**src/rtl/imem_loader.sv**
```systemverilog
// Boot loader: length header + little-endian payload into instruction memory, CPU held in reset until loaded.
// Optional trailing XOR checksum byte enabled by defining IMEM_LOADER_CHECKSUM_EN.
`timescale 1ns/1ps
module imem_loader #(
    parameter int unsigned ARCH            = 32,
    parameter int unsigned IMEM_ADDR_WIDTH = 12
) (
    input  logic                       clk,
    input  logic                       rst,
    input  logic                       byte_valid_in,
    input  logic [7:0]                 byte_data_in,
    output logic                       byte_ready_out,
    input  logic                       restart_in,
    output logic                       imem_we_out,
    output logic [IMEM_ADDR_WIDTH-1:0] imem_addr_out,
    output logic [ARCH-1:0]            imem_data_out,
    output logic                       cpu_rst_n_out,
    output logic                       busy_out,
    output logic                       done_out,
    output logic                       error_out
);
    localparam int unsigned MAX_WORDS = 2 ** (IMEM_ADDR_WIDTH - 2);
    localparam int unsigned LEN_W     = 16;
    localparam int unsigned WIDX_W    = IMEM_ADDR_WIDTH - 2;

    typedef enum logic [2:0] {
        S_LEN_LO,
        S_LEN_HI,
        S_DATA,
`ifdef IMEM_LOADER_CHECKSUM_EN
        S_CSUM,
`endif
        S_DONE,
        S_ERROR
    } state_e;

    state_e                     state_q, state_d;
    logic [LEN_W-1:0]           len_q, len_d;
    logic [LEN_W-1:0]           word_idx_q, word_idx_d;
    logic [1:0]                 byte_idx_q, byte_idx_d;
    logic [23:0]                word_q, word_d;
    logic                       we_q, we_d;
    logic [IMEM_ADDR_WIDTH-1:0] addr_q, addr_d;
    logic [ARCH-1:0]            data_q, data_d;
    logic                       ready_q, ready_d;
    logic                       busy_q, busy_d;
    logic                       done_q, done_d;
    logic                       err_q, err_d;
    logic                       cpu_rst_n_q, cpu_rst_n_d;
`ifdef IMEM_LOADER_CHECKSUM_EN
    logic [7:0]                 xor_q, xor_d;
`endif

    logic             accept_c;
    logic [LEN_W-1:0] hdr_len_c;

    assign accept_c  = byte_valid_in && ready_q;
    assign hdr_len_c = {byte_data_in, len_q[7:0]};

    // Next-state, datapath and registered-output decode
    always_comb begin
        state_d    = state_q;
        len_d      = len_q;
        word_idx_d = word_idx_q;
        byte_idx_d = byte_idx_q;
        word_d     = word_q;
        we_d       = 1'b0;
        addr_d     = addr_q;
        data_d     = data_q;
`ifdef IMEM_LOADER_CHECKSUM_EN
        xor_d      = xor_q;
`endif

        case (state_q)
            S_LEN_LO: begin
                if (accept_c) begin
                    len_d   = {8'h00, byte_data_in};
                    state_d = S_LEN_HI;
                end
            end
            S_LEN_HI: begin
                if (accept_c) begin
                    len_d = hdr_len_c;
                    if (hdr_len_c > LEN_W'(MAX_WORDS)) begin
                        state_d = S_ERROR;
                    end else if (hdr_len_c == '0) begin
`ifdef IMEM_LOADER_CHECKSUM_EN
                        state_d = S_CSUM;
`else
                        state_d = S_DONE;
`endif
                    end else begin
                        state_d = S_DATA;
                    end
                end
            end
            S_DATA: begin
                // Reached only after the final write pulse; trailing bytes are dropped
                if (word_idx_q == len_q) begin
                    state_d = S_DONE;
                end else if (accept_c) begin
`ifdef IMEM_LOADER_CHECKSUM_EN
                    xor_d = xor_q ^ byte_data_in;
`endif
                    byte_idx_d = byte_idx_q + 2'd1;
                    case (byte_idx_q)
                        2'd0: word_d[7:0]   = byte_data_in;
                        2'd1: word_d[15:8]  = byte_data_in;
                        2'd2: word_d[23:16] = byte_data_in;
                        default: begin
                            we_d       = 1'b1;
                            addr_d     = {word_idx_q[WIDX_W-1:0], 2'b00};
                            data_d     = ARCH'({byte_data_in, word_q});
                            word_idx_d = word_idx_q + 16'd1;
`ifdef IMEM_LOADER_CHECKSUM_EN
                            if (word_idx_q + 16'd1 == len_q) begin
                                state_d = S_CSUM;
                            end
`endif
                        end
                    endcase
                end
            end
`ifdef IMEM_LOADER_CHECKSUM_EN
            S_CSUM: begin
                if (accept_c) begin
                    state_d = (byte_data_in == xor_d) ? S_DONE : S_ERROR;
                end
            end
`endif
            S_DONE, S_ERROR: begin
                if (restart_in) begin
                    state_d    = S_LEN_LO;
                    len_d      = '0;
                    word_idx_d = '0;
                    byte_idx_d = '0;
                    word_d     = '0;
`ifdef IMEM_LOADER_CHECKSUM_EN
                    xor_d      = '0;
`endif
                end
            end
            default: state_d = S_LEN_LO;
        endcase

        busy_d      = (state_d != S_DONE) && (state_d != S_ERROR);
        ready_d     = busy_d;
        done_d      = (state_d == S_DONE);
        err_d       = (state_d == S_ERROR);
        cpu_rst_n_d = (state_d == S_DONE);
    end

    always_ff @(posedge clk) begin
        if (rst) begin
            state_q     <= S_LEN_LO;
            len_q       <= '0;
            word_idx_q  <= '0;
            byte_idx_q  <= '0;
            word_q      <= '0;
            we_q        <= 1'b0;
            addr_q      <= '0;
            data_q      <= '0;
            ready_q     <= 1'b1;
            busy_q      <= 1'b1;
            done_q      <= 1'b0;
            err_q       <= 1'b0;
            cpu_rst_n_q <= 1'b0;
`ifdef IMEM_LOADER_CHECKSUM_EN
            xor_q       <= '0;
`endif
        end else begin
            state_q     <= state_d;
            len_q       <= len_d;
            word_idx_q  <= word_idx_d;
            byte_idx_q  <= byte_idx_d;
            word_q      <= word_d;
            we_q        <= we_d;
            addr_q      <= addr_d;
            data_q      <= data_d;
            ready_q     <= ready_d;
            busy_q      <= busy_d;
            done_q      <= done_d;
            err_q       <= err_d;
            cpu_rst_n_q <= cpu_rst_n_d;
`ifdef IMEM_LOADER_CHECKSUM_EN
            xor_q       <= xor_d;
`endif
        end
    end

    assign byte_ready_out = ready_q;
    assign imem_we_out    = we_q;
    assign imem_addr_out  = addr_q;
    assign imem_data_out  = data_q;
    assign cpu_rst_n_out  = cpu_rst_n_q;
    assign busy_out       = busy_q;
    assign done_out       = done_q;
    assign error_out      = err_q;

endmodule
```
**config.mk**
```make
export PLATFORM = asap7
export DESIGN_NAME = imem_loader
export DESIGN_NICKNAME = d
export VERILOG_FILES = /design/src/rtl/imem_loader.sv
export SDC_FILE = /design/constraint.sdc
export NUM_CORES = 1
export LEC_CHECK = 0
export BUFFER_PORTS_ARGS = -buffer_cell BUFx3_ASAP7_75t_R
export CAP_MARGIN = 20
export CORE_MARGIN = 2
export CORE_UTILIZATION = 40
export CORNER = BC
export CTS_CLUSTER_SIZE = 30
export DETAILED_ROUTE_END_ITERATION = 10
export MAX_ROUTING_LAYER = M5
export REMOVE_ABC_BUFFERS = 1
export SLEW_MARGIN = 5
export SYNTH_ARGS = -nofsm -noshare
export SYNTH_HDL_FRONTEND = slang
export SYNTH_SLANG_ARGS = --single-unit
```
**constraint.sdc**
```tcl
# times in ps, capacitances in fF
create_clock -name clk -period 280 [get_ports clk]
set_clock_uncertainty 10 [all_clocks]
set_input_delay 28 -clock clk [delete_from_list [all_inputs] [get_ports clk]]
set_output_delay 28 -clock clk [all_outputs]
set_load 10 [all_outputs]
```
==> summary.md, run 1 <==
| Metric | Value |
|---|---|
| Leak pwr | `0.0616 uW` |
| Initial Utilization | `0.416` |
| Pwr Density | `12,000 nW/um2` |
| CTS tree | `done` |
| Drt wl/cell | `2.16 um` |
| # Post-CTS Setup Buffers | `0` |
| Tot GR Track Use | `0.0818` |
| Post_cts resized | `0` |
| Syn Std Cell Area | `77.6 um2` |
| Design area | `86.4 um2` |
| Router iterations before antenna repair | `4` |
| Diodes inserted | `0` |
| Worst relative slew slack | `0.607` |
| CTS Hold Buffers Added | `16` |
| Antenna Nets Post-Route | `0` |
| Most used cell, CP | `BUFx3` |
| Top-count cell post-synth | `DFFHQNx1` |
| Commonest cells in the netlist | `DFFHQNx1 (106), INVx1 (98), AO21x1 (73)` |
| Critical Path AT | `302 ps` |
| Worst Tran Pin Value | `126 ps` |
| Worst-path fanout max | `29` |
| Period minus WS final | `261 ps` |
| Vias | `5,565` |
| Post-detail-place hpwl | `1240 um` |
| 1st-iter DRT viols | `114` |
| Reg2reg path depth | `7` |
| Cell count after placement | `753` |
| Post-Syn Instances | `622` |
| WL M2 | `699 um` |
| Non-Filler Instances | `785` |
| IO Count | `62` |
| Largest net degree at the start of global routing | `42` |
| M4 wire len | `114 um` |
| Crit Path Class | `flop to flop` |
| Yosys reg bits | `106` |
| Final worst slack | `18.8 ps` |
| Total Power | `1030 uW` |
| Seq/Total Area, Yosys | `0.398` |
| Clock root cell | `BUFx4` |
| CORE AREA | `187 um2` |
| Finish-stage setup viols | `0` |
| Worst-skew pair later-pin latency | `51 ps` |
| Fillers | `1,025` |
| R2R Path Start | `state_q[1]` |
| FMAX | `3830 MHz` |
| Status | `completed` |
| Hold Fails Final Rpt | `0` |
| Die span in x | `17.9 um` |
| Fin nets | `692` |
| RSZ-0062 raised after global routing | `false` |
| Worst-path cell with the longest stage delay | `DFFHQNx1` |
| CP startpoint | `state_q[1]` |
| Unique cell type count in the Yosys netlist | `40` |
| R2R Path End | `imem_data_out[8]` |
| FF/Latch Area | `30.9 um2` |
| Cell family with most CP delay | `simple AND/OR/NAND/NOR gates` |
| Synth area leaders | `DFFHQNx1 (40%), AO21x1 (8.2%), OA211x2 (7.8%), INVx1 (5.5%), AND3x1 (5.0%)` |
| Post-DP Area | `83.4 um2` |
| Number of global-route vias before repair | `5,161` |
| Critical Path Sink | `imem_data_out[8]` |
| DRC | `0` |
| Bufs and invs on worst path | `2` |
| Synth area leader | `DFFHQNx1` |
| Crit. End Element | `flop` |
| Total Wirelength | `1700 um` |
| Grt total ovfl | `0` |
| Yosys warns | `1` |
| Max Cap Violations | `0` |
| Placer's final routability congestion estimate | `0.669` |
| Slowest stage delay, CP | `43 ps` |
| Hold crit path type | `input port to flop` |
| FFs w/ async S/R, synth | `0` |
| CTS max path bufs | `2` |
| Die H | `17.9 um` |
| Clock-pin slew on the worst setup and hold paths | `22 ps` |
| Full die area | `321 um2` |
| Crit path depth | `7` |
| Clock sink total | `106` |
| Layout cell share with drive strength beyond 1 | `0.347` |
| CP required | `321 ps` |
| Synth-to-layout area growth | `11.4%` |
| Syn avg cell area | `0.125 um2` |
| First-pass GRT wire length | `2650 um` |
| Post-route clock period utilization | `0.933` |
| CP startpoint kind | `flop` |
| Max H-tree Level | `3` |
| Buffers on Ports | `59` |
| Row cnt | `50` |
| Hold depth | `4` |
| Post-synth top area share | `0.398` |
| Total CTS buffers | `9` |
| Synth Flop Type | `DFFHQNx1` |
| Area occupied by multi-input gates | `38.0 um2` |
| R2R Setup Slk | `19 ps` |
| Crit path cell chain | `BUFx3 -> OR3x2 -> AND2x4 -> AND4x1 -> BUFx3 -> AO21x1 -> OA211x2` |
| WL M3 | `832 um` |
| Worst slack, placed | `20.4 ps` |
| Worst vdd ir | `0.00333 V` |
| Final Slew Violations | `0` |
| Drt via density | `7.09` |
worst reg2reg max path, delay by kind of cell (launching register included):
kind / cells / stage delay, ps
buffers and inverters: 2 / 55
AO/OA/AOI/OAI: 2 / 63
AND/OR/NAND/NOR: 3 / 92
flip-flops: 1 / 43
cells in the final DEF (no fill, tap or decap), drive strengths merged, types with 9 or more instances in the layout:
cell type / instances
AND3: 44
XNOR2: 17
OR4: 9
OA21: 20
NAND2: 9
OR3: 17
AO21: 74
DFFHQN: 106
OR2: 12
AND4: 13
AND5: 18
AND2: 13
OA211: 52
INV: 104
BUF: 107
NOR2: 37
flip-flops by register name (all words and copies together) (netlist names):
| register | cells |
|---|---|
| state_q | 3 |
| imem_addr_out | 10 |
| imem_we_out | 1 |
| cpu_rst_n_out | 1 |
| len_q | 16 |
| word_q | 24 |
| busy_out | 1 |
| byte_idx_q | 2 |
| imem_data_out | 32 |
| word_idx_q | 16 |
routing by layer:
| layer | share of wire | global-route usage | vias to the layer above |
|---|---|---|---|
| M3 | 0.49 | 0.129 | 246 |
| M5 | 0.030 | 0.0170 | 0 |
| M4 | 0.067 | 0.0183 | 50 |
| M2 | 0.41 | 0.139 | 3014 |
| M7 | 0 | - | - |
| M6 | 0 | - | 0 |
| M1 | - | - | 2255 |
logic make-up (layout without fill, tap and decap cells):
logic type             Yosys count  count (layout)  share of synthesized area
AO/OA/AOI/OAI                  173             173                      0.239
XOR/XNOR                        17              17                     0.0352
buffers and inverters          150             212                      0.111
flip-flops                     106             106                      0.398
other                            1               2                   0.000564
AND/OR/NAND/NOR                175             175                      0.215
layout make-up:
| cell class | instances | area share |
|---|---|---|
| clock inverters | 4 | 0.00709 |
| flip-flops and latches | 106 | 0.358 |
| well taps | 100 | 0.0338 |
| clock buffers | 12 | 0.0142 |
| repair buffers | 95 | 0.0942 |
| multi-input cells | 365 | 0.440 |
| inverters | 101 | 0.0520 |
| tie cells | 2 | 0.00101 |
through the flow:
step,hold slack [ps],setup TNS [ps],util
finish,2.96,0,0.463
global route,1.06,0,0.463
CTS,0.482,0,0.463
detailed placement,36.2,0,0.447
global placement,34.8,0,0.447
floorplan,13.3,-6045,-
worst min-delay path by stage:
stage,startpoint,end,slack (ps)
floorplan,rst,word_idx_q[14],13
global placement,word_idx_q[14],word_idx_q[14],35
detailed placement,word_idx_q[14],word_idx_q[14],36
CTS,restart_in,state_q[2],0.5
global route,restart_in,state_q[2],1
finish,restart_in,state_q[2],3
where the power goes:
part	switching, uW	leakage (uW)	internal (uW)
clock	201	0.00122	111
sequential	9.09	0.0174	581
combinational	70.3	0.0429	60.3
total	281	0.0616	752
Note: power is estimated with default switching activity, not from simulation.
==> run 2, diff against run 1 <==
MAX_ROUTING_LAYER = not set   (was M5)
==> summary.md, run 2 (synthesis results as in run 1) <==
| Metric | Value |
|---|---|
| Worst-path fanout max | `29 (unchanged)` |
| Fin nets | `692 (unchanged)` |
| Worst-path cell with the longest stage delay | `DFFHQNx1 (unchanged)` |
| FF/Latch Area | `30.9 um2 (unchanged)` |
| Final Slew Violations | `0 (unchanged)` |
| Status | `completed (unchanged)` |
| CTS tree | `done (unchanged)` |
| Grt total ovfl | `0 (unchanged)` |
| Most used cell, CP | `BUFx3 (unchanged)` |
| Combinational Power Share | `0.119 (was 0.127)` |
| WHS | `3.37 ps (was 2.96 ps)` |
| Antenna Nets Post-Route | `0 (unchanged)` |
| Critical Path AT | `302 ps (about the same)` |
| Drt wl/cell | `2.14 um (was 2.16 um)` |
| Clock sink total | `106 (unchanged)` |
| Int Pwr | `812 uW (was 752 uW)` |
| Hold Fails Final Rpt | `0 (unchanged)` |
| Full die area | `321 um2 (unchanged)` |
| First-pass GRT wire length | `2630 um (was 2650 um)` |
| Commonest non-fill, non-tap cell in the layout | `DFFHQNx1 (unchanged)` |
| Max Cap Violations | `0 (unchanged)` |
| Buffers on Ports | `59 (unchanged)` |
| Pwr Density | `12,700 nW/um2 (was 12,000 nW/um2)` |
| Leak pwr | `0.0621 uW (was 0.0616 uW)` |
| Synth-to-layout area growth | `12.0% (was 11.4%)` |
| Drt via density | `7.10 (was 7.09)` |
| Bufs and invs on worst path | `2 (unchanged)` |
| Period minus WS final | `262 ps (was 261 ps)` |
| Net Sw Frac | `0.263 (was 0.272)` |
| RSZ-0062 raised after global routing | `false (unchanged)` |
| Worst vdd ir | `0.00415 V (was 0.00333 V)` |
| 1st-iter DRT viols | `121 (was 114)` |
| Slowest stage delay, CP | `44 ps (was 43 ps)` |
| Number of flip-flops in the largest register | `32 (unchanged)` |
| IO Count | `62 (unchanged)` |
| Post-route clock period utilization | `0.937 (was 0.933)` |
| Post-detail-place hpwl | `1230 um (was 1240 um)` |
| Post_cts resized | `0 (unchanged)` |
| Post-DP Area | `83.4 um2 (unchanged)` |
| Fillers | `953 (was 1,025)` |
| Die H | `17.9 um (unchanged)` |
| Area occupied by multi-input gates | `38.0 um2 (unchanged)` |
| Cell family with most CP delay | `simple AND/OR/NAND/NOR gates (unchanged)` |
| Crit path cell chain | `BUFx3 -> OR3x2 -> AND2x4 -> AND4x1 -> BUFx3 -> AO21x1 -> OA211x2 (unchanged)` |
| Router iterations before antenna repair | `4 (unchanged)` |
| Vias | `5,576 (was 5,565)` |
| Worst relative slew slack | `0.607 (about the same)` |
| Worst Tran Pin Value | `126 ps (about the same)` |
| CTS max path bufs | `2 (unchanged)` |
| Clock root cell | `BUFx4 (unchanged)` |
| Sw Pwr | `290 uW (was 281 uW)` |
| Die span in x | `17.9 um (unchanged)` |
| Placer's final routability congestion estimate | `0.603 (was 0.669)` |
| CORE AREA | `187 um2 (unchanged)` |
| CP required | `320 ps (was 321 ps)` |
| CP startpoint kind | `flop (unchanged)` |
| Sequential share of power | `0.535 (was 0.571)` |
| Most frequent cells in the layout | `DFFHQNx1 (106), INVx1 (98), BUFx3 (78) (unchanged)` |
| Max H-tree Level | `3 (unchanged)` |
| Clock Power Share | `0.346 (was 0.303)` |
| Finish-stage setup viols | `0 (unchanged)` |
| DRC | `0 (unchanged)` |
| Initial Utilization | `0.416 (unchanged)` |
| Total CTS buffers | `9 (unchanged)` |
| Row cnt | `50 (unchanged)` |
| Worst-skew pair later-pin latency | `51 ps (about the same)` |
| Number of global-route vias before repair | `5,118 (was 5,161)` |
| Design area | `86.9 um2 (was 86.4 um2)` |
| FMAX | `3810 MHz (was 3830 MHz)` |
| Hold crit path type | `input port to flop (unchanged)` |
| Diodes inserted | `0 (unchanged)` |
| Tot GR Track Use | `0.0625 (was 0.0818)` |
| Crit Path Class | `flop to flop (unchanged)` |
| Layout cell share with drive strength beyond 1 | `0.347 (unchanged)` |
| Total Wirelength | `1680 um (was 1700 um)` |
| Largest net degree at the start of global routing | `42 (unchanged)` |
| Crit. End Element | `flop (unchanged)` |
| Clock-pin slew on the worst setup and hold paths | `24 ps (was 22 ps)` |
## run 2: cell types whose count changed in the layout (fill, tap and decap cells not counted)
cell,before,now
INVx6,1,0
BUFx12,0,1
BUFx24,0,1
BUFx4f,2,1
BUFx2,17,16
INVx8,0,1
## run 2: power by group through the flow
stage | clock, uW | combinational (uW) | sequential (uW)
2_1_floorplan | 0 | 91.9 | 614
4_1_cts | 386 | 130 | 590
3_5_place_dp | 0 | 125 | 613
3_3_place_gp | 0 | 124 | 613
5_1_grt | 403 | 136 | 590
6_report | 381 | 131 | 590
## run 2: metal layers
metal	GRT usage	share of wire	routed length, um	vias up
M3	0.126	0.49	823	268
M2	0.142	0.41	695	3006
M5	0.0180	0.027	46	0
M7	0	0	0	-
M4	0.0165	0.068	115	47
M1	-	-	-	2255
M6	0	0	0	0
## run 2: layout make-up
| type | count | area share |
|---|---|---|
| clock buffers | 12 | 0.0196 |
| tie cells | 2 | 0.00101 |
| clock inverters | 4 | 0.00738 |
| repair buffers | 95 | 0.0936 |
| well taps | 100 | 0.0336 |
| inverters | 101 | 0.0517 |
| multi-input cells | 365 | 0.437 |
| flip-flops and latches | 106 | 0.356 |
## run 2: worst paths after layout
| path | startpoint | endpoint | slack, ps | cells past startpoint |
|---|---|---|---|---|
| setup / recovery | state_q[1] | imem_data_out[11] | 18 | 7 |
| hold / removal | byte_data_in[3] | imem_data_out[27] | 3 | 3 |
| setup reg to reg | state_q[1] | imem_data_out[11] | 18 | 7 |
| hold reg to reg | word_idx_q[14] | word_idx_q[14] | 36 | 1 |
## run 2: what timing repair did
item | in CTS | in global routing
hold buffers | 14 | 2
hold endpoints to repair | 20 | 2
setup buffers | 0 | 0
## run 2: worst register-to-register path: stages (launching register included)
cell	delay, ps
DFFHQNx1	44
BUFx3	27
OR3x2	37
AND2x4	29
AND4x1	25
BUFx3	29
AO21x1	37
OA211x2	25
## run 2: per-stage QoR
step / setup TNS (ps) / util / instances / worst slack [ps] / total power, uW
after floorplan: -6045 / - / 574 / -121 / 706
after global placement: 0 / 0.447 / 753 / 24.4 / 738
after detailed placement: 0 / 0.447 / 753 / 21.6 / 738
after CTS: 0 / 0.465 / 783 / 25.7 / 1110
after global routing: 0 / 0.466 / 785 / 12.1 / 1130
final: 0 / 0.466 / 785 / 17.8 / 1100
==> run 3, diff against run 2 <==
CTS_BUF_LIST = BUFx4_ASAP7_75t_R BUFx8_ASAP7_75t_R BUFx16f_ASAP7_75t_R   (was not set)
SKIP_CTS_REPAIR_TIMING = 1   (was not set)
==> summary.md, run 3 (synthesis results as in run 1) <==
| Metric | Value |
|---|---|
| Crit. End Element | `flop (unchanged)` |
| Antenna Nets Post-Route | `0 (unchanged)` |
| Crit path cell chain | `BUFx3 -> OR3x2 -> AND2x4 -> AND4x1 -> BUFx3 -> AO21x1 -> OA211x2 (unchanged)` |
| Fin nets | `691 (was 692)` |
| Max Cap Violations | `0 (unchanged)` |
| Tot GR Track Use | `0.0619 (was 0.0625)` |
| Hold depth | `4 (was 3)` |
| Final design utilization | `0.464 (was 0.466)` |
| Post-detail-place hpwl | `1230 um (unchanged)` |
| Die span in x | `17.9 um (unchanged)` |
| Number of global-route vias before repair | `5,048 (was 5,118)` |
| Design area | `86.6 um2 (was 86.9 um2)` |
| Final worst slack | `17.5 ps (was 17.8 ps)` |
| Layout cell share with drive strength beyond 1 | `0.346 (was 0.347)` |
| Crit Path Class | `flop to flop (unchanged)` |
| First-pass GRT wire length | `2600 um (was 2630 um)` |
| Worst-skew pair later-pin latency | `51 ps (about the same)` |
| M4 wire len | `119 um (was 115 um)` |
| Combinational Power Share | `0.122 (was 0.119)` |
| Busiest metal layer after global routing | `M2 (unchanged)` |
| Worst relative slew slack | `0.616 (was 0.607)` |
| Drt wl/cell | `2.14 um (about the same)` |
| Final Slew Violations | `0 (unchanged)` |
| GRT M3 Usage | `0.125 (was 0.126)` |
| IO Count | `62 (unchanged)` |
| Worst hold endpoint | `state_q[2] (was imem_data_out[27])` |
| Net Sw Frac | `0.271 (was 0.263)` |
| WL M3 | `818 um (was 823 um)` |
| Leak pwr | `0.0618 uW (was 0.0621 uW)` |
| R2R Path End | `imem_data_out[11] (unchanged)` |
| Hold crit path type | `input port to flop (unchanged)` |
| M2 usage | `0.139 (was 0.142)` |
| Synth-to-layout area growth | `11.6% (was 12.0%)` |
| Pwr Density | `12,400 nW/um2 (was 12,700 nW/um2)` |
| Post-DP Area | `83.4 um2 (unchanged)` |
| Worst slack, placed | `21.6 ps (unchanged)` |
| Setup Total Neg Slack | `0 ps (unchanged)` |
| CTS max path bufs | `2 (unchanged)` |
| Period minus WS final | `262 ps (about the same)` |
| 1st-iter DRT viols | `162 (was 121)` |
| DRC | `0 (unchanged)` |
| Int Pwr | `781 uW (was 812 uW)` |
| Commonest non-fill, non-tap cell in the layout | `DFFHQNx1 (unchanged)` |
| Clock-pin slew on the worst setup and hold paths | `23 ps (was 24 ps)` |
| CTS tree | `done (unchanged)` |
| Total Wirelength | `1680 um (about the same)` |
| Diodes inserted | `0 (unchanged)` |
| Status | `completed (unchanged)` |
| WL M2 | `693 um (was 695 um)` |
| Clock root cell | `BUFx4 (unchanged)` |
| Max H-tree Level | `3 (unchanged)` |
| RSZ-0062 raised after global routing | `false (unchanged)` |
| Clock Power Share | `0.328 (was 0.346)` |
| CP startpoint kind | `flop (unchanged)` |
| Initial Utilization | `0.416 (unchanged)` |
| Number of flip-flops in the largest register | `32 (unchanged)` |
| Finish-stage setup viols | `0 (unchanged)` |
| Largest net degree at the start of global routing | `42 (unchanged)` |
| Drt via density | `7.13 (was 7.10)` |
| Placer's final routability congestion estimate | `0.603 (unchanged)` |
| Slowest stage delay, CP | `43 ps (was 44 ps)` |
| Worst vdd ir | `0.00332 V (was 0.00415 V)` |
| CORE AREA | `187 um2 (unchanged)` |
| Die H | `17.9 um (unchanged)` |
| Most used cell, CP | `BUFx3 (unchanged)` |
| R2R Setup Slk | `18 ps (about the same)` |
| Clock sink total | `106 (unchanged)` |
| Sequential share of power | `0.551 (was 0.535)` |
| Grt total ovfl | `0 (unchanged)` |
| Worst-path fanout max | `29 (unchanged)` |
| Post-route clock period utilization | `0.937 (about the same)` |
| Router iterations before antenna repair | `3 (was 4)` |
| M4 Usage GRT | `0.0160 (was 0.0165)` |
| Total CTS buffers | `9 (unchanged)` |
| Hold Crit Start | `restart_in (was byte_data_in[3])` |
| Sw Pwr | `290 uW (about the same)` |
| Full die area | `321 um2 (unchanged)` |
| Buffers on Ports | `59 (unchanged)` |
| Worst-path cell with the longest stage delay | `DFFHQNx1 (unchanged)` |
| CP startpoint | `state_q[1] (unchanged)` |
| Reg2reg path depth | `7 (unchanged)` |
| R2R Path Start | `state_q[1] (unchanged)` |
| WHS | `2.94 ps (was 3.37 ps)` |
| Hold Fails Final Rpt | `0 (unchanged)` |
| Row cnt | `50 (unchanged)` |
| Most frequent cells in the layout | `DFFHQNx1 (106), INVx1 (98), BUFx3 (78) (unchanged)` |
| Critical Path AT | `302 ps (about the same)` |
| FMAX | `3810 MHz (about the same)` |
| Vias | `5,591 (was 5,576)` |
| CP required | `319 ps (was 320 ps)` |
| Worst Tran Pin Value | `123 ps (was 126 ps)` |
-- run 3: metrics by stage --
stage | instances | total power [uW]
6_report | 784 | 1070
5_1_grt | 784 | 1100
4_1_cts | 769 | 1070
3_5_place_dp | 753 | 738
3_3_place_gp | 753 | 738
2_1_floorplan | 574 | 706
-- run 3: layout make-up --
type,count,area (um2)
Sequential cell,106,30.9
Fill cell,964,100
Clock buffer,11,1.41
Tie cell,2,0.0875
Timing Repair Buffer,94,8.06
Tap cell,100,2.92
Clock inverter,5,0.700
Multi-Input combinational cell,365,38.0
Inverter,101,4.49
-- run 3: how the worst max path moves through the flow --
stage	end
6_report	imem_data_out[11]
5_1_grt	imem_data_out[8]
4_1_cts	imem_data_out[11]
3_5_place_dp	imem_data_out[11]
3_3_place_gp	imem_data_out[10]
2_1_floorplan	imem_addr_out[10]
-- run 3: power by group through the flow --
stage / combinational, uW / sequential (uW) / clock (uW)
global route: 136 / 590 / 371
global placement: 124 / 613 / 0
floorplan: 91.9 / 614 / 0
detailed placement: 125 / 613 / 0
finish: 130 / 590 / 351
CTS: 125 / 590 / 355
-- run 3: metal layers --
layer  up-vias  share of wire
M1        2253              -
M2        3024           0.41
M3         267           0.49
M4          47          0.071
M5           0          0.027
M6           0              0
M7           -              0
-- run 3: critical path: cells and delay by family (launching register included) --
kind / cells / cell delay, ps
flops: 1 / 43
compound gates: 2 / 49
simple gates: 3 / 89
buf+inv: 2 / 54
